This run uses the IHP SG13G2 PDK with a modified .lib file. The gates' delay, capacitance and power values were changed, so the results differ from those of the original IHP SG13G2. The other PDK files (.lef, .gds, wire RC) are unchanged.

[config.mk]
export PLATFORM = ihp-sg13g2
export DESIGN_NAME = readout_ctrl_flat
export DESIGN_NICKNAME = d
export VERILOG_FILES = /design/src/rtl/readout_ctrl_if.sv /design/src/rtl/readout_ctrl.sv /design/src/flat_wrapper.sv
export SDC_FILE = /design/constraint.sdc
export NUM_CORES = 1
export LEC_CHECK = 0
export BUFFER_PORTS_ARGS = -buffer_cell sg13g2_buf_2
export CAP_MARGIN = 20
export CORE_MARGIN = 20
export CORE_UTILIZATION = 45
export CTS_CLUSTER_SIZE = 7
export DETAILED_ROUTE_END_ITERATION = 8
export GPL_TIMING_DRIVEN = 0
export HOLD_SLACK_MARGIN = 0.15
export LIB_FILES = /design/modified/sg13g2_stdcell_typ_1p20V_25C.lib
export PLACE_DENSITY_LB_ADDON = 0.08
export SYNTH_ARGS = -nofsm -noshare
export SYNTH_HDL_FRONTEND = slang
export SYNTH_SLANG_ARGS = --single-unit
[constraint.sdc]
create_clock -name rclk -period 2 [get_ports rclk]
set_clock_uncertainty 0.2 [all_clocks]
set_input_delay 0.3 -clock rclk [delete_from_list [all_inputs] [get_ports rclk]]
set_output_delay 0.3 -clock rclk [all_outputs]
set_load 0.02 [all_outputs]
[src/rtl/readout_ctrl_if.sv]
// readout_ctrl_if: bundles the start/status, buffer-read and output-stream
// signals of readout_ctrl.
//   master : environment side (host command, buffer model, stream sink)
//   slave  : readout_ctrl side
// Signals: start, len (burst request); rdy, rden, din (capture buffer read);
//          m_data, m_valid, m_ready (sample stream); busy, done (status).
interface readout_ctrl_if #(
  parameter int unsigned CNT_W = 16
) ();
  logic             start;
  logic [CNT_W-1:0] len;
  logic             rdy;
  logic             rden;
  logic [15:0]      din;
  logic [15:0]      m_data;
  logic             m_valid;
  logic             m_ready;
  logic             busy;
  logic             done;

  modport master (
    output start, len, rdy, din, m_ready,
    input  rden, m_data, m_valid, busy, done
  );

  modport slave (
    input  start, len, rdy, din, m_ready,
    output rden, m_data, m_valid, busy, done
  );
endinterface

[src/rtl/readout_ctrl.sv]
// readout_ctrl: host-side readout sequencer for the capture buffer.
// On start (len != 0) it issues len read strobes to the buffer, tracks the
// RD_LAT-cycle read latency with a shift register, catches returning data in
// a small skid FIFO and streams the samples out on a valid/ready port.
// Reads are credited against the skid FIFO so a stalled host never causes
// an overflow or a lost sample.
// Ports:
//   rclk          read clock, rising edge
//   rst           asynchronous active-low reset
//   bus.start/len burst request, sampled in IDLE only
//   bus.rdy       buffer ready; rden is gated by it
//   bus.rden      read strobe, one sample per high cycle
//   bus.din       buffer data, valid RD_LAT cycles after rden
//   bus.m_data/m_valid/m_ready  output sample stream
//   bus.busy      burst in progress
//   bus.done      one-cycle pulse after the final beat
// Build option: define READOUT_CHKSUM_EN to append a 16-bit sum of all
// delivered samples as one extra beat before done.
module readout_ctrl #(
  parameter int unsigned CNT_W      = 16,
  parameter int unsigned RD_LAT     = 2,
  parameter int unsigned SKID_DEPTH = 4
) (
  input  logic          rclk,
  input  logic          rst,
  readout_ctrl_if.slave bus
);

  localparam int unsigned PTR_W = (SKID_DEPTH > 1) ? $clog2(SKID_DEPTH) : 1;
  localparam int unsigned OCC_W = $clog2(SKID_DEPTH) + 1;
  localparam int unsigned CRD_W = OCC_W + 1;

  localparam logic [2:0] S_IDLE  = 3'd0;
  localparam logic [2:0] S_RUN   = 3'd1;
  localparam logic [2:0] S_DRAIN = 3'd2;
`ifdef READOUT_CHKSUM_EN
  localparam logic [2:0] S_CHK   = 3'd3;
`endif
  localparam logic [2:0] S_DONE  = 3'd4;

  logic [2:0]       state, state_nxt;
  logic [CNT_W-1:0] len_q;
  logic [CNT_W-1:0] issued;
  logic [RD_LAT-1:0] rd_pipe;
  logic [15:0]      skid_mem [SKID_DEPTH];
  logic [PTR_W-1:0] wr_ptr, rd_ptr;
  logic [OCC_W-1:0] skid_cnt;
  logic [OCC_W-1:0] inflight;
  logic [CRD_W-1:0] credit;
  logic             start_ok;
  logic             rden_c;
  logic             skid_wr;
  logic             skid_rd;
  logic             drain_done;
  logic             busy_q;
  logic             done_q;
`ifdef READOUT_CHKSUM_EN
  logic [15:0]      sum_q;
`endif

  // Reads still in the latency pipe; they already own a skid slot.
  always_comb begin
    inflight = '0;
    for (int i = 0; i < RD_LAT; i++) begin
      inflight = inflight + OCC_W'(rd_pipe[i]);
    end
  end

  // Datapath handshakes and read credit.
  always_comb begin
    credit     = CRD_W'(inflight) + CRD_W'(skid_cnt);
    start_ok   = (state == S_IDLE) && bus.start && (bus.len != '0);
    rden_c     = (state == S_RUN) && bus.rdy && (issued != len_q) &&
                 (credit < CRD_W'(SKID_DEPTH));
    skid_wr    = rd_pipe[RD_LAT-1];
    skid_rd    = (skid_cnt != '0) && bus.m_ready;
    // Last sample leaves the skid this cycle (or already has).
    drain_done = (rd_pipe == '0) &&
                 ((skid_cnt == '0) || ((skid_cnt == OCC_W'(1)) && skid_rd));
  end

  // Next-state logic.
  always_comb begin
    state_nxt = state;
    case (state)
      S_IDLE:  if (start_ok) state_nxt = S_RUN;
      S_RUN:   if (issued == len_q) state_nxt = S_DRAIN;
`ifdef READOUT_CHKSUM_EN
      S_DRAIN: if (drain_done) state_nxt = S_CHK;
      S_CHK:   if (bus.m_ready) state_nxt = S_DONE;
`else
      S_DRAIN: if (drain_done) state_nxt = S_DONE;
`endif
      S_DONE:  state_nxt = S_IDLE;
      default: state_nxt = S_IDLE;
    endcase
  end

  // State, status flags and burst bookkeeping.
  always_ff @(posedge rclk or negedge rst) begin
    if (!rst) begin
      state  <= S_IDLE;
      busy_q <= 1'b0;
      done_q <= 1'b0;
      len_q  <= '0;
      issued <= '0;
    end else begin
      state  <= state_nxt;
      busy_q <= (state_nxt != S_IDLE);
      done_q <= (state_nxt == S_DONE);
      if (start_ok) begin
        len_q  <= bus.len;
        issued <= '0;
      end else if (rden_c) begin
        issued <= issued + CNT_W'(1);
      end
    end
  end

  // Read-latency tracker: the tail bit marks din valid this cycle.
  always_ff @(posedge rclk or negedge rst) begin
    if (!rst) begin
      rd_pipe <= '0;
    end else begin
      for (int i = RD_LAT - 1; i > 0; i--) begin
        rd_pipe[i] <= rd_pipe[i-1];
      end
      rd_pipe[0] <= rden_c;
    end
  end

  // Skid FIFO; the head entry drives the output stream directly.
  always_ff @(posedge rclk or negedge rst) begin
    if (!rst) begin
      for (int i = 0; i < SKID_DEPTH; i++) begin
        skid_mem[i] <= '0;
      end
      wr_ptr   <= '0;
      rd_ptr   <= '0;
      skid_cnt <= '0;
    end else begin
      if (skid_wr) begin
        skid_mem[wr_ptr] <= bus.din;
        wr_ptr           <= wr_ptr + PTR_W'(1);
      end
      if (skid_rd) begin
        rd_ptr <= rd_ptr + PTR_W'(1);
      end
      case ({skid_wr, skid_rd})
        2'b10:   skid_cnt <= skid_cnt + OCC_W'(1);
        2'b01:   skid_cnt <= skid_cnt - OCC_W'(1);
        default: skid_cnt <= skid_cnt;
      endcase
    end
  end

`ifdef READOUT_CHKSUM_EN
  // Running sum of every sample word handed to the host.
  always_ff @(posedge rclk or negedge rst) begin
    if (!rst) begin
      sum_q <= '0;
    end else if (start_ok) begin
      sum_q <= '0;
    end else if (skid_rd) begin
      sum_q <= sum_q + skid_mem[rd_ptr];
    end
  end

  assign bus.m_valid = (skid_cnt != '0) || (state == S_CHK);
  assign bus.m_data  = (state == S_CHK) ? sum_q : skid_mem[rd_ptr];
`else
  assign bus.m_valid = (skid_cnt != '0);
  assign bus.m_data  = skid_mem[rd_ptr];
`endif

  // rden must react to rdy and to the credit limit in the same cycle.
  assign bus.rden = rden_c;
  assign bus.busy = busy_q;
  assign bus.done = done_q;

endmodule

[src/flat_wrapper.sv]
// flat-port wrapper written by rule: the top's interface ports become plain ports
module readout_ctrl_flat 
#(
  parameter int unsigned CNT_W      = 16,
  parameter int unsigned RD_LAT     = 2,
  parameter int unsigned SKID_DEPTH = 4
)
  (rclk, rst, bus_start, bus_len, bus_rdy, bus_din, bus_m_ready, bus_rden, bus_m_data, bus_m_valid, bus_busy, bus_done);
  readout_ctrl_if #(.CNT_W(CNT_W)) bus_i ();
  input  logic rclk;
  input  logic rst;
  input wire logic [$bits(bus_i.start)-1:0] bus_start;
  input wire logic [$bits(bus_i.len)-1:0] bus_len;
  input wire logic [$bits(bus_i.rdy)-1:0] bus_rdy;
  input wire logic [$bits(bus_i.din)-1:0] bus_din;
  input wire logic [$bits(bus_i.m_ready)-1:0] bus_m_ready;
  output wire logic [$bits(bus_i.rden)-1:0] bus_rden;
  output wire logic [$bits(bus_i.m_data)-1:0] bus_m_data;
  output wire logic [$bits(bus_i.m_valid)-1:0] bus_m_valid;
  output wire logic [$bits(bus_i.busy)-1:0] bus_busy;
  output wire logic [$bits(bus_i.done)-1:0] bus_done;
  assign bus_i.start = bus_start;
  assign bus_i.len = bus_len;
  assign bus_i.rdy = bus_rdy;
  assign bus_i.din = bus_din;
  assign bus_i.m_ready = bus_m_ready;
  assign bus_rden = bus_i.rden;
  assign bus_m_data = bus_i.m_data;
  assign bus_m_valid = bus_i.m_valid;
  assign bus_busy = bus_i.busy;
  assign bus_done = bus_i.done;
  readout_ctrl #(.CNT_W(CNT_W), .RD_LAT(RD_LAT), .SKID_DEPTH(SKID_DEPTH)) u_core (.rclk(rclk), .rst(rst), .bus(bus_i));
endmodule
[ihp-sg13g2_excerpts/config.mk]
# Excerpt of ihp-sg13g2/config.mk
# The design's config.mk overrides what is set with ?=.
export DONT_USE_CELLS += \
sg13g2_lgcp_1 \
sg13g2_sighold \
sg13g2_slgcp_1 \
sg13g2_dfrbp_2
export IO_PLACER_V ?= Metal2
export IO_PLACER_H ?= Metal3
export CORE_MARGIN ?= 17.5
export PLACE_DENSITY ?= 0.65
export MIN_ROUTING_LAYER    ?= Metal2
export MAX_ROUTING_LAYER    ?= Metal5
[ihp-sg13g2_excerpts/tech.lef]
# Excerpt of ihp-sg13g2/lef/sg13g2_tech.lef
LAYER Metal1
  TYPE ROUTING ;
  DIRECTION HORIZONTAL ;
  PITCH 0.42 ;
  WIDTH 0.16 ;
END Metal1
LAYER Metal2
  TYPE ROUTING ;
  DIRECTION VERTICAL ;
  PITCH 0.48 ;
  WIDTH 0.20 ;
END Metal2
LAYER Metal3
  TYPE ROUTING ;
  DIRECTION HORIZONTAL ;
  PITCH 0.42 ;
  WIDTH 0.20 ;
END Metal3
LAYER Metal4
  TYPE ROUTING ;
  DIRECTION VERTICAL ;
  PITCH 0.48 ;
  WIDTH 0.20 ;
END Metal4
LAYER Metal5
  TYPE ROUTING ;
  DIRECTION HORIZONTAL ;
  PITCH 0.42 ;
  WIDTH 0.20 ;
END Metal5
# Excerpt of ihp-sg13g2/lef/sg13g2_stdcell.lef
SITE CoreSite
  CLASS CORE ;
  SIZE 0.48 BY 3.78 ;
END CoreSite
[ihp-sg13g2_excerpts/setRC.tcl]
# Excerpt of ihp-sg13g2/setRC.tcl
# Resistance in kohm and capacitance in pF, per um of wire. Final timing uses extracted values instead.
set_layer_rc -layer Metal2 -resistance 2.53519E-03 -capacitance 1.69121E-04
set_layer_rc -layer Metal3 -resistance 1.54329E-03 -capacitance 1.82832E-04
set_layer_rc -layer Metal4 -resistance 6.31424E-04 -capacitance 1.66454E-04
set_layer_rc -layer Metal5 -resistance 6.84051E-04 -capacitance 8.57431E-05
set_wire_rc -signal -resistance 2.07259E-03 -capacitance 1.73072E-04
set_wire_rc -clock -resistance 2.48603E-03 -capacitance 1.44812E-04
[ihp-sg13g2_excerpts/modified/cells.lib]
/* modified .lib: these are not the original PDK's values */
/* Excerpt of the modified library that the flow read. It holds, for a selection of cell families,
   the type with the most total area after synthesis of the first run. It also covers part of the
   worst setup path after synthesis of the first run. Some of that path's arcs have their delay
   table, with only the index points near the path's slews and loads. Where several tables fit an
   arc's edges, the slowest sets its delay; tables that set no delay on this path are left out. The
   other tables are samples, cut to their first index points. Other cells, attributes and tables are
   omitted. */
/* /design/modified/sg13g2_stdcell_typ_1p20V_25C.lib (modified) */
library (sg13g2_stdcell_typ_1p20V_25C) {
  delay_model : table_lookup;
  capacitive_load_unit (1,pf);
  leakage_power_unit : "1pW";
  time_unit : "1ns";
  voltage_unit : "1V";
  nom_voltage : 1.2;
  power_lut_template (POWER_7x7ds1) {
    variable_1 : input_transition_time;
    variable_2 : total_output_net_capacitance;
  }
  lu_table_template (TIMING_DELAY_7x7ds1) {
    variable_1 : input_net_transition;
    variable_2 : total_output_net_capacitance;
  }
  power_lut_template (passive_POWER_7x1ds1) {
    variable_1 : input_transition_time;
  }
  cell (sg13g2_a21oi_1) {
    area : 9.072;
    cell_leakage_power : 92.7264;
    pin (Y) {
      direction : "output";
      function : "!((A1*A2)+B1)";
      timing () {
        related_pin : "A1";
        timing_sense : negative_unate;
        timing_type : combinational;
        cell_rise (TIMING_DELAY_7x7ds1) {
          index_1 ("0.0186, 0.0966, 0.174");
          index_2 ("0.001, 0.0234, 0.039");
          values ( \
            "0.0633288, 0.241249, 0.362794", \
            "0.0980745, 0.285069, 0.407186", \
            "0.117094, 0.32191, 0.445581" \
          );
        }
      }
    }
    pin (A1) {
      direction : "input";
      capacitance : 0.00271253;
    }
    pin (A2) {
      direction : "input";
      capacitance : 0.00274454;
    }
    pin (B1) {
      direction : "input";
      capacitance : 0.00259046;
    }
  }
  cell (sg13g2_and2_1) {
    area : 9.072;
    cell_leakage_power : 118.345;
    pin (X) {
      direction : "output";
      function : "(A*B)";
    }
    pin (A) {
      direction : "input";
      capacitance : 0.00244086;
    }
    pin (B) {
      direction : "input";
      capacitance : 0.00243468;
    }
  }
  cell (sg13g2_and4_1) {
    area : 14.5152;
    pin (X) {
      direction : "output";
      function : "(A*B*C*D)";
      timing () {
        related_pin : "D";
        timing_sense : positive_unate;
        timing_type : combinational;
        cell_rise (TIMING_DELAY_7x7ds1) {
          index_1 ("0.0186, 0.0966, 0.174");
          index_2 ("0.001, 0.0234");
          values ( \
            "0.174586, 0.278144", \
            "0.209524, 0.31356", \
            "0.235184, 0.340527" \
          );
        }
      }
    }
    pin (A) {
      direction : "input";
      capacitance : 0.00227498;
    }
    pin (B) {
      direction : "input";
      capacitance : 0.00239596;
    }
    pin (C) {
      direction : "input";
      capacitance : 0.00239154;
    }
    pin (D) {
      direction : "input";
      capacitance : 0.00239918;
    }
  }
  cell (sg13g2_buf_16) {
    area : 45.36;
    pin (X) {
      direction : "output";
      function : "A";
      timing () {
        related_pin : "A";
        timing_sense : positive_unate;
        timing_type : combinational;
        cell_rise (TIMING_DELAY_7x7ds1) {
          index_1 ("0.0186, 0.0966");
          index_2 ("0.001, 0.3744");
          values ( \
            "0.0526114, 0.122145", \
            "0.0879934, 0.158649" \
          );
        }
      }
    }
    pin (A) {
      direction : "input";
      capacitance : 0.0138104;
    }
  }
  cell (sg13g2_buf_8) {
    area : 23.5872;
    cell_leakage_power : 387.906;
    pin (X) {
      direction : "output";
      function : "A";
      timing () {
        related_pin : "A";
        timing_sense : positive_unate;
        timing_type : combinational;
        cell_rise (TIMING_DELAY_7x7ds1) {
          index_1 ("0.0186, 0.0966");
          index_2 ("0.001, 0.1872, 0.312");
          values ( \
            "0.0525182, 0.120988, 0.162223", \
            "0.0880578, 0.157633, 0.198728" \
          );
        }
      }
    }
    pin (A) {
      direction : "input";
      capacitance : 0.00693828;
    }
  }
  cell (sg13g2_dfrbpq_1) {
    area : 48.9888;
    cell_leakage_power : 336.941;
    pin (Q) {
      direction : "output";
      function : "IQ";
      timing () {
        related_pin : "CLK";
        timing_sense : non_unate;
        timing_type : rising_edge;
        cell_rise (TIMING_DELAY_7x7ds1) {
          index_1 ("0.0186, 0.0966");
          index_2 ("0.001, 0.0234");
          values ( \
            "0.164128, 0.232634", \
            "0.203577, 0.272687" \
          );
        }
      }
    }
    pin (CLK) {
      direction : "input";
      capacitance : 0.0026035;
      internal_power () {
        rise_power (passive_POWER_7x1ds1) {
          index_1 ("0.0186, 0.0966");
          values ( \
            "0.0122619, 0.0118332" \
          );
        }
      }
    }
    pin (D) {
      direction : "input";
      capacitance : 0.00133444;
    }
    pin (RESET_B) {
      direction : "input";
      capacitance : 0.00478146;
    }
    ff (IQ,IQN) {
      clear : "RESET_B'";
      clocked_on : "CLK";
      next_state : "D";
    }
  }
  cell (sg13g2_inv_1) {
    area : 5.4432;
    cell_leakage_power : 28.9815;
    pin (Y) {
      direction : "output";
      function : "!(A)";
      timing () {
        related_pin : "A";
        timing_sense : negative_unate;
        timing_type : combinational;
        cell_rise (TIMING_DELAY_7x7ds1) {
          index_1 ("0.0186, 0.0966");
          index_2 ("0.001, 0.0234");
          values ( \
            "0.0160405, 0.0662196", \
            "0.0310701, 0.0993556" \
          );
        }
      }
    }
    pin (A) {
      direction : "input";
      capacitance : 0.00215059;
    }
  }
  cell (sg13g2_mux2_1) {
    area : 18.144;
    cell_leakage_power : 110.853;
    pin (X) {
      direction : "output";
      function : "(!S*A0)+(S*A1)";
      timing () {
        related_pin : "S";
        timing_sense : negative_unate;
        timing_type : combinational;
        when : "(A0 * !A1)";
        cell_fall (TIMING_DELAY_7x7ds1) {
          index_1 ("0.0186, 0.0966, 0.174");
          index_2 ("0.001, 0.0234");
          values ( \
            "0.131677, 0.19445", \
            "0.163392, 0.226097", \
            "0.183603, 0.246195" \
          );
        }
      }
      internal_power () {
        related_pin : "S";
        rise_power (POWER_7x7ds1) {
          index_1 ("0.0186, 0.0966, 0.174");
          index_2 ("0.001, 0.0234");
          values ( \
            "0.00780602, 0.00813334", \
            "0.00772747, 0.00803819", \
            "0.00770064, 0.00795047" \
          );
        }
      }
    }
    pin (A0) {
      direction : "input";
      capacitance : 0.00278055;
    }
    pin (A1) {
      direction : "input";
      capacitance : 0.00288461;
    }
    pin (S) {
      direction : "input";
      capacitance : 0.00505031;
    }
  }
  cell (sg13g2_nand4_1) {
    area : 10.8864;
    cell_leakage_power : 39.3759;
    pin (Y) {
      direction : "output";
      function : "!(A*B*C*D)";
      timing () {
        related_pin : "C";
        timing_sense : negative_unate;
        timing_type : combinational;
        cell_fall (TIMING_DELAY_7x7ds1) {
          index_1 ("0.0186, 0.0966, 0.174");
          index_2 ("0.001, 0.0234");
          values ( \
            "0.0783978, 0.254543", \
            "0.103792, 0.284231", \
            "0.121535, 0.310038" \
          );
        }
      }
    }
    pin (A) {
      direction : "input";
      capacitance : 0.00275619;
    }
    pin (B) {
      direction : "input";
      capacitance : 0.00288993;
    }
    pin (C) {
      direction : "input";
      capacitance : 0.00290791;
    }
    pin (D) {
      direction : "input";
      capacitance : 0.00287937;
    }
  }
  cell (sg13g2_nor3_1) {
    area : 9.072;
    pin (Y) {
      direction : "output";
      function : "!(A+B+C)";
      timing () {
        related_pin : "C";
        timing_sense : negative_unate;
        timing_type : combinational;
        cell_rise (TIMING_DELAY_7x7ds1) {
          index_1 ("0.0186, 0.0966, 0.174, 0.3294");
          index_2 ("0.001, 0.0234");
          values ( \
            "0.0478239, 0.222636", \
            "0.0695374, 0.248228", \
            "0.083866, 0.274613", \
            "0.103904, 0.326651" \
          );
        }
      }
    }
    pin (A) {
      direction : "input";
      capacitance : 0.00295076;
    }
    pin (B) {
      direction : "input";
      capacitance : 0.00296181;
    }
    pin (C) {
      direction : "input";
      capacitance : 0.00284078;
    }
  }
  cell (sg13g2_nor4_1) {
    area : 10.8864;
    cell_leakage_power : 43.8952;
    pin (Y) {
      direction : "output";
      function : "!(A+B+C+D)";
    }
    pin (A) {
      direction : "input";
      capacitance : 0.00292701;
    }
    pin (B) {
      direction : "input";
      capacitance : 0.00294294;
    }
    pin (C) {
      direction : "input";
      capacitance : 0.00291288;
    }
    pin (D) {
      direction : "input";
      capacitance : 0.00277594;
    }
  }
  cell (sg13g2_o21ai_1) {
    area : 9.072;
    cell_leakage_power : 87.3816;
    pin (Y) {
      direction : "output";
      function : "!((A1+A2)*B1)";
      timing () {
        related_pin : "A1";
        timing_sense : negative_unate;
        timing_type : combinational;
        cell_rise (TIMING_DELAY_7x7ds1) {
          index_1 ("0.0186, 0.0966");
          index_2 ("0.001, 0.0234, 0.039");
          values ( \
            "0.078873, 0.26388, 0.390561", \
            "0.112511, 0.302118, 0.429133" \
          );
        }
      }
    }
    pin (A1) {
      direction : "input";
      capacitance : 0.00289953;
    }
    pin (A2) {
      direction : "input";
      capacitance : 0.00287292;
    }
    pin (B1) {
      direction : "input";
      capacitance : 0.00276028;
    }
  }
  cell (sg13g2_or3_1) {
    area : 12.7008;
    cell_leakage_power : 79.2499;
    pin (X) {
      direction : "output";
      function : "(A+B+C)";
      timing () {
        related_pin : "A";
        timing_sense : positive_unate;
        timing_type : combinational;
        cell_rise (TIMING_DELAY_7x7ds1) {
          index_1 ("0.0186, 0.0966");
          index_2 ("0.001, 0.0234");
          values ( \
            "0.0600375, 0.122943", \
            "0.0980611, 0.161334" \
          );
        }
      }
    }
    pin (A) {
      direction : "input";
      capacitance : 0.00249046;
    }
    pin (B) {
      direction : "input";
      capacitance : 0.00242652;
    }
    pin (C) {
      direction : "input";
      capacitance : 0.00230696;
    }
  }
  cell (sg13g2_xnor2_1) {
    area : 14.5152;
    cell_leakage_power : 97.3835;
    pin (Y) {
      direction : "output";
      function : "!(A^B)";
      timing () {
        related_pin : "A";
        timing_sense : non_unate;
        timing_type : combinational;
        cell_rise (TIMING_DELAY_7x7ds1) {
          index_1 ("0.0186, 0.0966");
          index_2 ("0.001, 0.0234, 0.039");
          values ( \
            "0.0533082, 0.182687, 0.27082", \
            "0.080299, 0.214211, 0.302701" \
          );
        }
      }
      internal_power () {
        related_pin : "B";
        rise_power (POWER_7x7ds1) {
          index_1 ("0.0186, 0.0966");
          index_2 ("0.001, 0.0234");
          values ( \
            "0.00556826, 0.00554512", \
            "0.00533223, 0.00544258" \
          );
        }
      }
    }
    pin (A) {
      direction : "input";
      capacitance : 0.00466609;
    }
    pin (B) {
      direction : "input";
      capacitance : 0.0042233;
    }
  }
}
The following results are with the modified .lib, not the original.
-- The excerpt's cells in the synthesized netlist of the first run
- instances and area (cell type ; number ; total area (µm²)):
    dfrbpq_1 ; 109 ; 5339.8
    mux2_1 ; 81 ; 1469.7
    xnor2_1 ; 21 ; 304.8
    o21ai_1 ; 22 ; 199.6
    or3_1 ; 15 ; 190.5
    nand4_1 ; 14 ; 152.4
    a21oi_1 ; 16 ; 145.2
    buf_8 ; 6 ; 141.5
    nor4_1 ; 6 ; 65.3
    and2_1 ; 7 ; 63.5
    nor3_1 ; 7 ; 63.5
    inv_1 ; 11 ; 59.9
    buf_16 ; 1 ; 45.4
    and4_1 ; 1 ; 14.5
    other types (19) ; 84 ; 1242.9
    all cells ; 401 ; 9498.4

-- Cell delays on the worst setup path before layout of the first run
No wires, ideal clock.
- path kind: register to register
- clock arrival at the launching flip-flop: 0.0000 ns
- arc by arc (cell type ; arc ; edges ; slew at the input (ns) ; output load (pF) ; arc delay (ns)):
    dfrbpq_1 ; CLK->Q ; rise->rise ; 0.0000 ; 0.0140 ; 0.1945
    buf_16 ; A->X ; rise->rise ; 0.0706 ; 0.0177 ; 0.0793
    and4_2 ; C->X ; rise->rise ; 0.0197 ; 0.0079 ; 0.2242
    and4_1 ; D->X ; rise->rise ; 0.0647 ; 0.0070 ; 0.2233
    buf_8 ; A->X ; rise->rise ; 0.0684 ; 0.0240 ; 0.0838
    nand4_1 ; C->Y ; rise->fall ; 0.0260 ; 0.0077 ; 0.1336
    nor3_1 ; C->Y ; fall->rise ; 0.1244 ; 0.0051 ; 0.1082
    mux2_1 ; S->X ; rise->fall ; 0.1021 ; 0.0013 ; 0.1658
- data arrival time: 1.2127 ns
- data required time: 1.6729 ns
- slack: 0.4602 ns

The following results are with the modified .lib, not the original.
==> results of run 1 <==
==> worst max-delay path, stage by stage, from the launching register on <==
cell	delay [ns]
sg13g2_dfrbpq_1	0.17
sg13g2_buf_2	0.07
sg13g2_buf_4	0.08
sg13g2_or2_1	0.11
sg13g2_a221oi_1	0.18
sg13g2_buf_4	0.13
sg13g2_buf_8	0.06
sg13g2_buf_4	0.10
sg13g2_nand2_2	0.06
sg13g2_nor2_2	0.08
sg13g2_buf_8	0.08
==> where the power goes <==
part	total, W	switching, W	internal [W]
logic	0.00287	0.00109	0.00178
clock network	0.00156	0.000562	0.000994
registers	0.00493	0.000275	0.00465
==> area by class of cell <==
cell class | instances | share of cell area
flip-flops and latches | 109 | 0.4161
plain buffers | 35 | 0.03266
repair buffers | 199 | 0.1974
clock buffers | 20 | 0.06179
multi-input cells | 246 | 0.2873
inverters | 11 | 0.004666
==> registers in the layout (all words and copies together) (netlist names) <==
name,flops
u_core.skid_mem,64
u_core.skid_cnt,3
u_core.bus.done,1
u_core.state,2
u_core.issued,16
u_core.len_q,16
u_core.wr_ptr,2
u_core.rd_ptr,2
u_core.rd_pipe,2
u_core.bus.busy,1
==> worst max path at each step <==
stage / start / to / cells past startpoint
5_1_grt: u_core.issued[8]$_DFFE_PN0P_ / bus_rden / 8
4_1_cts: u_core.rd_pipe[1]$_DFF_PN0_ / bus_rden / 10
6_report: u_core.rd_pipe[1]$_DFF_PN0_ / bus_rden / 10
2_1_floorplan: u_core.issued[0]$_DFFE_PN0P_ / u_core.issued[15]$_DFFE_PN0P_ / 7
3_3_place_gp: rst / u_core.skid_mem[13]$_DFFE_PN0P_ / 1
3_5_place_dp: u_core.rd_ptr[0]$_DFFE_PN0P_ / bus_m_data[9] / 6
==> stage by stage <==
stage,util,cells,instance area (sq um),setup slack [ns],power [W]
floorplan,-,401,9498,0.4602,0.006419
detailed placement,0.5057,491,10250,-0.03355,0.007091
finish,0.6329,620,12830,0.1085,0.009353
global route,0.6329,620,12830,0.009827,0.009759
CTS,0.6291,616,12750,0.007635,0.009360
global placement,0.4936,457,10010,-0.01606,0.007012
==> synthesized netlist by cell type, drive strengths merged (3+ instances only) <==
| cell type | instances | area, sq um |
|---|---|---|
| o21ai | 22 | 199.6 |
| nand3 | 10 | 90.72 |
| inv | 11 | 59.88 |
| and2 | 7 | 63.50 |
| xnor2 | 21 | 304.8 |
| nor4 | 7 | 87.09 |
| or3 | 15 | 190.5 |
| nand2b | 3 | 32.66 |
| buf | 35 | 419.1 |
| mux2 | 81 | 1470 |
| nor2 | 7 | 50.80 |
| a21oi | 17 | 159.7 |
| dfrbpq | 109 | 5340 |
| nand2 | 8 | 58.06 |
| nand4 | 14 | 152.4 |
| nor3 | 8 | 79.83 |
| mux4 | 16 | 609.6 |
==> cells by family after synthesis <==
family / after synthesis / share of synthesized area
flip-flops: 109 / 0.5622
AND/OR/NAND/NOR: 86 / 0.09398
multiplexers: 97 / 0.2189
XOR/XNOR: 23 / 0.03515
AO/OA/AOI/OAI: 40 / 0.03935
buffers and inverters: 46 / 0.05043
==> placed cells by master, fill, tap and decap left out, types with 2 or more instances in the layout <==
| cell | n |
|---|---|
| sg13g2_dfrbpq_1 | 109 |
| sg13g2_buf_4 | 8 |
| sg13g2_nand3b_1 | 2 |
| sg13g2_nor4_1 | 6 |
| sg13g2_and2_1 | 7 |
| sg13g2_nor3_1 | 7 |
| sg13g2_buf_16 | 17 |
| sg13g2_o21ai_1 | 22 |
| sg13g2_inv_1 | 11 |
| sg13g2_nand4_1 | 14 |
| sg13g2_nor2_1 | 6 |
| sg13g2_nand2b_1 | 2 |
| sg13g2_mux4_1 | 16 |
| sg13g2_dlygate4sd3_1 | 104 |
| sg13g2_buf_8 | 8 |
| sg13g2_buf_2 | 67 |
| sg13g2_nand2_1 | 7 |
| sg13g2_a21oi_1 | 16 |
| sg13g2_xor2_1 | 2 |
| sg13g2_xnor2_1 | 21 |
| sg13g2_mux2_1 | 81 |
| sg13g2_or3_1 | 15 |
| sg13g2_buf_1 | 50 |
| sg13g2_nand3_1 | 10 |
==> timing repair <==
item                       CTS  global route
pin swaps                    1             2
hold endpoints to repair    88             1
setup endpoints to repair    9            26
hold buffers               103             1
setup buffers                2             3
gates resized for setup      5             7
==> metal layers <==
layer / track usage / routed length (um) / up-vias
Metal5: 0 / 0 / -
Metal4: 0 / 330 / 0
Metal3: 0.1111 / 7747 / 49
Metal2: 0.1911 / 10120 / 1815
Metal1: - / - / 1989
==> impl_metrics.csv, run 1 <==
group,metric,value,unit
global_routing,grt_pass1_vias,4250,
hold_path,min-delay-path-class,"flop to flop",
worst_setup_path,worstPathMaxFanout,8,
die,tapcell.inserted,0,
hold_path,hold-path-cell-count,1,
global_routing,grt_antenna_before_repair,0,
synth,synth_top_flop_cell,"sg13g2_dfrbpq_1",
sta,slew_viol_final,0,
worst_setup_path,worst_setup_path_end_kind,"output pin",
layout,drive_above_1_share,0.1726,
global_routing,grt_start_max_net_pins,17,
clocking,clk_pin_slew_worst_paths,0.03,ns
die,die_h,185.3,um
sta,hold_ws,0.1332,ns
layout,signed_area_change_from_the_synthesized_netlist_to_the_final_layout,35.09,%
die,die_width,185.3,um
sta,finalCriticalPeriod,1.891,ns
die,top_level_ports,57,
placement,io_buffer_count,56,
drt,wl_per_cell,29.35,um
power,total_leakage_power,439.9,nW
global_routing,global_route_wire_length_before_repair,28910,um
layout,multi_input_area,3687,sq um
placement,dp.final_hpwl,12400,um
layout,layout.area.seq,5340,sq um
global_routing,globalRoute.totalOverflow,0,
die,floorplan.initialDensity,0.4685,
sta,timing.final.setup_violations,0,
placement,gp_routability_congestion,0.5076,
drt,detailedRoute.firstIterationViolations,175,
worst_setup_path,worst_r2r_endpoint,"u_core.skid_mem[9]$_DFFE_PN0P_",
worst_setup_path,register_to_register_path_setup_slack,0.13,ns
clocking,clk-insertion-delay-late,0.25,ns
sta,totalNegativeSetupSlack,0,ns
layout,filler_cells,912,
status,outcome,"complete, but fails checks",
clocking,clock_tree.root_cell,"sg13g2_buf_8",
layout,antenna_cells,0,
sta,grt_setup_unrepaired,"no",
synth,postSynthNetCount,438,
worst_setup_path,worstPathRequired,1.50,ns
synth,synth.yosys.seq_area_share,0.5622,
sta,fanout_violations,1,
clocking,cts_buffer_depth,2,
die,placement_rows,37,
clocking,total_clock_buffers_created_by_cts,17,
hold_path,min-delay-start,"u_core.len_q[5]$_DFFE_PN0P_",
global_routing,grt.total_usage,0.07328,
power,power_density,728.9,nW/um^2
synth,syn_area,9498,sq um
sta,max-slew-margin-rel,0.8893,
worst_setup_path,crit-reg2reg-launch,"u_core.rd_pipe[1]$_DFF_PN0_",
clocking,sinks_on_clock_net,109,
die,core_region_area,20270,sq um
drt,via_count,3853,
die,die_area,34330,sq um
sta,fmax,528.7,MHz
synth,synth_cell_types,33,
drt,drt-total-wl,18200,um
clocking,clock_tree.htree_level_count,4,
sta,timing.final.hold_violations,0,
drt,antenna_left,0,
worst_setup_path,worst_setup_path_start_kind,"flop",
run,drv_cap,0,
clocking,tritoncts,"built",
synth,number_of_synthesis_warnings,1,
synth,syn-mean-instance-area,23.69,sq um
drt,drt-pass1-iter-count,4,
hold_path,min_to,"u_core.len_q[5]$_DFFE_PN0P_",
status,failing_checks,"max-fanout violations",
synth,postSynthCellCount,401,
layout,nets,656,
drt,drt_drc_violations_left,0,
sta,max_slew.worst_pin.slew,0.2777,ns
sta,final.period_utilization,0.9457,
power,vdd_ir_drop_max,13.78,mV
synth,ys_seq_elements,109,
worst_setup_path,rr_worst_depth,8,
drt,via_density_per_instance,6.215,
worst_setup_path,crit_arrival,1.39,ns
worst_setup_path,setup.worst_path.class,"flop to output pin",
No activity file was read; power rests on OpenSTA's default activity.
==> inputs of run 2 (changes only) <==
Settings changed: CORE_ASPECT_RATIO from default to 0.6, CORE_MARGIN 20 to default.
The following results are with the modified .lib, not the original.
==> run 2 against run 1 <==
Effect of this change:
- the flow still finishes with violations (max-fanout violations)
- cell area up 0.95%
- via count up 0.67%
- final cell count grew 0.97%
- global-route usage rose by 0.83 points
- sequential share of layout area decreased by 0.36 points
- non-clock buffer count increased by 6
- die area shrank 4.4%
- flip-flop and latch count unchanged
- clock-buffer cell count did not move
- combinational power rose by 2%
- critical path type is now input pin to flop
==> impl_metrics.csv, run 2 (synthesis results as in run 1) <==
group,metric,value,unit
power,vdd_ir_drop_max,6.902,mV
power,comb_power_share,0.310,
sta,totalNegativeSetupSlack,0,ns
sta,fanout_violations,1,
layout,layout.cells.non_filler,626,
sta,timing.final.setup_violations,0,
global_routing,grt.total_usage,0.08159,
die,placement_rows,29,
clocking,clock_tree.root_cell,"sg13g2_buf_8",
die,top_level_ports,57,
layout,multi_input_area,3687,sq um
die,floorplan.initialDensity,0.4629,
sta,fmax,524.4,MHz
worst_setup_path,critical_path.cell_chain,"dlygate4sd3_1 -> buf_2 -> nor4_1 -> nand4_1 -> buf_2 -> and2_1 -> buf_8 -> buf_1 -> mux2_1 -> dlygate4sd3_1",
layout,drive_above_1_share,0.1773,
clocking,clk_pin_slew_worst_paths,0.03,ns
global_routing,globalRoute.totalOverflow,0,
drt,antenna_left,0,
placement,pre_cts_slack,-0.06806,ns
global_routing,grt_start_max_net_pins,17,
sta,layout_setup_ws,0.09306,ns
status,failing_checks,"max-fanout violations",
sta,slew_viol_final,0,
clocking,tritoncts,"built",
clocking,sinks_on_clock_net,109,
drt,drt_drc_violations_left,0,
clocking,clock_tree.htree_level_count,4,
layout,filler_cells,938,
layout,nets,662,
power,share_seq_of_total_power,0.524,
placement,gp_routability_congestion,0.4938,
layout,antenna_cells,0,
die,die_width,222.6,um
placement,cell_area_after_placement,10250,sq um
drt,drt-pass1-iter-count,4,
sta,timing.final.hold_violations,0,
drt,drt-total-wl,19270,um
layout,largest_register_ffs,64,
worst_setup_path,setup.worst_path.class,"input pin to flop",
drt,via_count,3879,
layout,final_cell_mix,"107 x sg13g2_dfrbpq_1, 105 x sg13g2_dlygate4sd3_1, 81 x sg13g2_mux2_1, 65 x sg13g2_buf_2, 53 x sg13g2_buf_1",
power,power_density,731.3,nW/um^2
worst_setup_path,worstPathRequired,1.93,ns
power,p_clk_frac,0.166,
clocking,total_clock_buffers_created_by_cts,17,
power,power_switching_share,0.2102,
worst_setup_path,crit_buf_inv,6,
die,die_area,32840,sq um
power,total_leakage_power,445.1,nW
layout,layout.area.seq,5343,sq um
layout,final_util,0.6312,
sta,finalCriticalPeriod,1.907,ns
layout,finish.instance_area,12950,sq um
worst_setup_path,max_stage_delay,0.35,ns
power,netSwitchingPower,0.001991,W
placement,io_buffer_count,56,
worst_setup_path,worstPathMaxFanout,4,
die,die_h,147.5,um
sta,final.period_utilization,0.9535,
clocking,clk-insertion-delay-late,0.25,ns
die,core_region_area,20520,sq um
placement,post-place-cells,490,
sta,max-slew-margin-rel,0.8477,
global_routing,grt_antenna_before_repair,0,
worst_setup_path,worst_setup_path_start_kind,"input pin",
drt,via_density_per_instance,6.196,
drt,wl_per_cell,30.79,um
global_routing,grt_pass1_vias,4328,
layout,max_flop_register,"u_core.skid_mem",
layout,signed_area_change_from_the_synthesized_netlist_to_the_final_layout,36.37,%
run,drv_cap,0,
global_routing,global_route_wire_length_before_repair,30430,um
worst_setup_path,slowest_stage,"sg13g2_dlygate4sd3_1",
worst_setup_path,crit_arrival,1.83,ns
worst_setup_path,worst_setup_path_end_kind,"flop",
die,tapcell.inserted,0,
sta,max_slew.worst_pin.slew,0.3818,ns
status,outcome,"complete, but fails checks",
layout,final_common_cell,"sg13g2_dfrbpq_1",
worst_setup_path,cp_top_family,"buffers and inverters",
drt,detailedRoute.firstIterationViolations,219,
layout,largest_registers,"u_core.skid_mem (64), u_core.issued (16), u_core.len_q (16)",
clocking,cts_buffer_depth,2,
power,cell_internal_pwr,0.007481,W
placement,dp.final_hpwl,13050,um
hold_path,min-delay-path-class,"flop to flop",
## run 2: metrics by stage
stage	hold slack [ns]	total power, W
after CTS	0.1372	0.009433
after global placement	0.02387	0.007040
after detailed placement	0.03583	0.007112
after global routing	0.1512	0.009895
final	0.1353	0.009473
after floorplan	0.008906	0.006419
## run 2: path summary, 6_finish.rpt
check,start,endpoint,slack (ns),cells after the start
min reg2reg,u_core.len_q[12]$_DFFE_PN0P_,u_core.len_q[12]$_DFFE_PN0P_,0.14,1
min,u_core.len_q[12]$_DFFE_PN0P_,u_core.len_q[12]$_DFFE_PN0P_,0.14,1
min in group asynchronous,rst,u_core.len_q[8]$_DFFE_PN0P_,0.23,2
max,bus_len[11],u_core.len_q[6]$_DFFE_PN0P_,0.09,10
max reg2reg,u_core.state[0]$_DFF_PN0_,u_core.len_q[6]$_DFFE_PN0P_,0.14,7
max in group asynchronous,rst,u_core.issued[10]$_DFFE_PN0P_,0.81,4
## run 2: layout make-up
cell class | instances | share of cell area
flip-flops and latches | 109 | 0.4125
multi-input cells | 246 | 0.2846
repair buffers | 207 | 0.2051
clock buffers | 20 | 0.06121
plain buffers | 33 | 0.03194
inverters | 11 | 0.004622
## run 2: what timing repair did
action / CTS / global route
gates resized for setup: 10 / 13
hold buffers: 105 / 0
endpoints found under the setup margin: 9 / 16
hold endpoints to repair: 86 / 0
pin swaps: 3 / 7
setup buffers: 10 / 5
## run 2: power by group through the flow
stage                     combinational, W  sequential (W)  clock [W]
final                              0.00293         0.00497    0.00157
after global routing               0.00319         0.00504    0.00166
after CTS                          0.00292         0.00493    0.00158
after detailed placement           0.00211         0.00500          0
after global placement             0.00204         0.00500          0
after floorplan                    0.00154         0.00488          0
## run 2: metal layers
layer	share of wire	wire [um]	global-route usage	up-vias
Metal4	0.017	323	0.002414	0
Metal3	0.49	9514	0.1454	55
Metal1	-	-	-	2004
Metal2	0.49	9435	0.1818	1820
Metal5	0	0	0	-
==> inputs of run 3 (changes only) <==
Settings changed: CORE_UTILIZATION 45 to 58.
The following results are with the modified .lib, not the original.
==> run 3 against run 2 <==
Effect of this change:
- fmax down 1.6%
- final cell count down 1.4%
- die area down 18%
- critical endpoint is now bus_rden
- flip-flop and latch count unchanged
- power down 0.30%
- routed wire length down 1.5%
- critical path depth down 2
- via count up 0.80%
- cell area down 1.1%
- the flow still finishes with violations (max-fanout violations)
==> impl_metrics.csv, run 3 (synthesis results as in run 1) <==
group,metric,value,unit
layout,largest_registers,"u_core.skid_mem (64), u_core.issued (16), u_core.len_q (16)",
worst_setup_path,crit-reg2reg-launch,"u_core.rd_pipe[1]$_DFF_PN0_",
global_routing,grt.total_usage,0.09710,
clocking,tritoncts,"built",
worst_setup_path,rr_worst_depth,8,
power,p_clk_frac,0.166,
sta,grt_setup_unrepaired,"yes",
run,drv_cap,0,
worst_setup_path,register_to_register_path_setup_slack,0.13,ns
layout,final_common_cell,"sg13g2_dfrbpq_1",
worst_setup_path,crit_buf_inv,4,
layout,max_flop_register,"u_core.skid_mem",
worst_setup_path,worstPathRequired,1.50,ns
global_routing,grt_start_max_net_pins,17,
layout,nets,653,
clocking,sinks_on_clock_net,109,
sta,hold_ws,0.1348,ns
die,core_region_area,15560,sq um
die,placement_rows,25,
layout,largest_register_ffs,64,
worst_setup_path,crit_arrival,1.44,ns
sta,fmax,515.8,MHz
power,power_switching_share,0.2137,
layout,filler_cells,492,
power,comb_power_share,0.308,
hold_path,min-delay-start,"u_core.len_q[1]$_DFFE_PN0P_",
sta,fanout_violations,1,
sta,final.period_utilization,0.9693,
placement,cell_area_after_placement,10250,sq um
sta,max_slew.worst_pin.slew,0.3192,ns
drt,drt-pass1-iter-count,6,
drt,drt-total-wl,18990,um
worst_setup_path,cp-startpoint,"u_core.issued[0]$_DFFE_PN0P_",
worst_setup_path,worst_r2r_endpoint,"u_core.skid_mem[6]$_DFFE_PN0P_",
clocking,clock_tree.htree_level_count,4,
placement,io_buffer_count,56,
die,top_level_ports,57,
drt,via_count,3910,
clocking,clock_tree.root_cell,"sg13g2_buf_8",
die,die_h,134.1,um
die,die_width,200.2,um
worst_setup_path,worst_path_most_repeated_cell,"sg13g2_buf_8",
clocking,clk_pin_slew_worst_paths,0.03,ns
layout,finish.instance_area,12810,sq um
global_routing,grt_pass1_vias,4285,
worst_setup_path,cp_top_family,"buffers and inverters",
global_routing,globalRoute.totalOverflow,0,
power,power_density,737.3,nW/um^2
worst_setup_path,worstPathMaxFanout,8,
drt,detailedRoute.firstIterationViolations,186,
global_routing,grt_antenna_before_repair,0,
power,cell_internal_pwr,0.007426,W
drt,via_density_per_instance,6.337,
layout,layout.area.seq,5340,sq um
worst_setup_path,slowest_stage,"sg13g2_dfrbpq_1",
sta,max-slew-margin-rel,0.8727,
die,die_area,26850,sq um
layout,signed_area_change_from_the_synthesized_netlist_to_the_final_layout,34.86,%
sta,slew_viol_final,0,
layout,multi_input_area,3687,sq um
worst_setup_path,critical_path.cell_chain,"buf_16 -> xnor2_1 -> nand4_1 -> nor4_2 -> buf_8 -> buf_1 -> nor2_2 -> buf_8",
hold_path,min_to,"u_core.len_q[1]$_DFFE_PN0P_",
sta,timing.final.hold_violations,0,
drt,drt_drc_violations_left,0,
drt,wl_per_cell,30.78,um
worst_setup_path,worst_setup_path_end_kind,"output pin",
clocking,total_clock_buffers_created_by_cts,17,
die,floorplan.initialDensity,0.6105,
status,outcome,"complete, but fails checks",
sta,timing.final.setup_violations,0,
power,total_leakage_power,207.8,nW
power,netSwitchingPower,0.002018,W
hold_path,min-delay-path-class,"flop to flop",
hold_path,hold-path-cell-count,1,
clocking,cts_buffer_depth,2,
power,vdd_ir_drop_max,11.61,mV
layout,drive_above_1_share,0.1734,
drt,antenna_left,0,
sta,finalCriticalPeriod,1.939,ns
layout,antenna_cells,0,
global_routing,global_route_wire_length_before_repair,29650,um
die,tapcell.inserted,0,
layout,final_cell_mix,"109 x sg13g2_dfrbpq_1, 103 x sg13g2_dlygate4sd3_1, 81 x sg13g2_mux2_1, 67 x sg13g2_buf_2, 48 x sg13g2_buf_1",
worst_setup_path,setup.worst_path.class,"flop to output pin",
power,share_seq_of_total_power,0.525,
placement,dp.final_hpwl,12650,um
clocking,clk-insertion-delay-late,0.25,ns
worst_setup_path,max_stage_delay,0.21,ns
placement,gp_routability_congestion,0.5026,
status,failing_checks,"max-fanout violations",
worst_setup_path,worst_setup_path_start_kind,"flop",
## run 3: layout make-up
cell class / instances / share of cell area
clock buffer: 20 / 0.06190
sequential: 109 / 0.4169
inverter: 11 / 0.004674
multi-input combinational: 246 / 0.2878
buffer: 35 / 0.03272
timing repair buffer: 196 / 0.1960
## run 3: power groups by stage
stage	Sequential (W)	Combinational [W]	Clock, W
floorplan	0.00488	0.00154	0
global placement	0.00498	0.00201	0
detailed placement	0.00500	0.00209	0
CTS	0.00493	0.00284	0.00157
global route	0.00503	0.00311	0.00165
finish	0.00496	0.00291	0.00157
## run 3: timing repair
item,4_1_cts,5_1_grt
endpoints found under the setup margin,9,20
setup buffers,2,2
gates resized for setup,7,6
hold endpoints to repair,86,0
hold buffers,103,0
pin swaps,2,3
## run 3: worst max-delay path by stage
stage	to	slack (ns)	cells past startpoint
2_1_floorplan	u_core.issued[15]$_DFFE_PN0P_	0.46	7
3_3_place_gp	u_core.bus.done$_DFF_PN0_	0.04	1
3_5_place_dp	bus_m_data[8]	-0.04	6
4_1_cts	bus_rden	0.003	10
5_1_grt	bus_rden	-0.07	8
6_report	bus_rden	0.06	8
## run 3: metal layers
layer / routed length (um) / track usage / share of wire / vias to the layer above
Metal3: 9070 / 0.1728 / 0.48 / 57
Metal5: 41 / 0 / 0.0022 / -
Metal2: 9613 / 0.2189 / 0.51 / 1873
Metal4: 263 / 0.001005 / 0.014 / 2
Metal1: - / - / - / 1978
## run 3: worst reg2reg max path: stages, from the launching register on
cell and delay (ns):
sg13g2_dfrbpq_1 0.17, sg13g2_buf_2 0.07, sg13g2_buf_4 0.08, sg13g2_nand3_1 0.04, sg13g2_buf_1 0.21, sg13g2_buf_1 0.17, sg13g2_buf_1 0.26, sg13g2_mux2_1 0.21
sg13g2_dlygate4sd3_1 0.35
## run 3: metrics by stage
stage	util	TNS (ns)	instances	worst slack, ns	power [W]
global route	0.8233	-0.06808	617	-0.06808	0.009794
CTS	0.8198	0	615	0.003227	0.009351
global placement	0.6431	0	457	0.03580	0.006992
finish	0.8233	0	617	0.06141	0.009444
floorplan	-	0	401	0.4602	0.006419
detailed placement	0.6585	-0.1299	490	-0.04458	0.007091
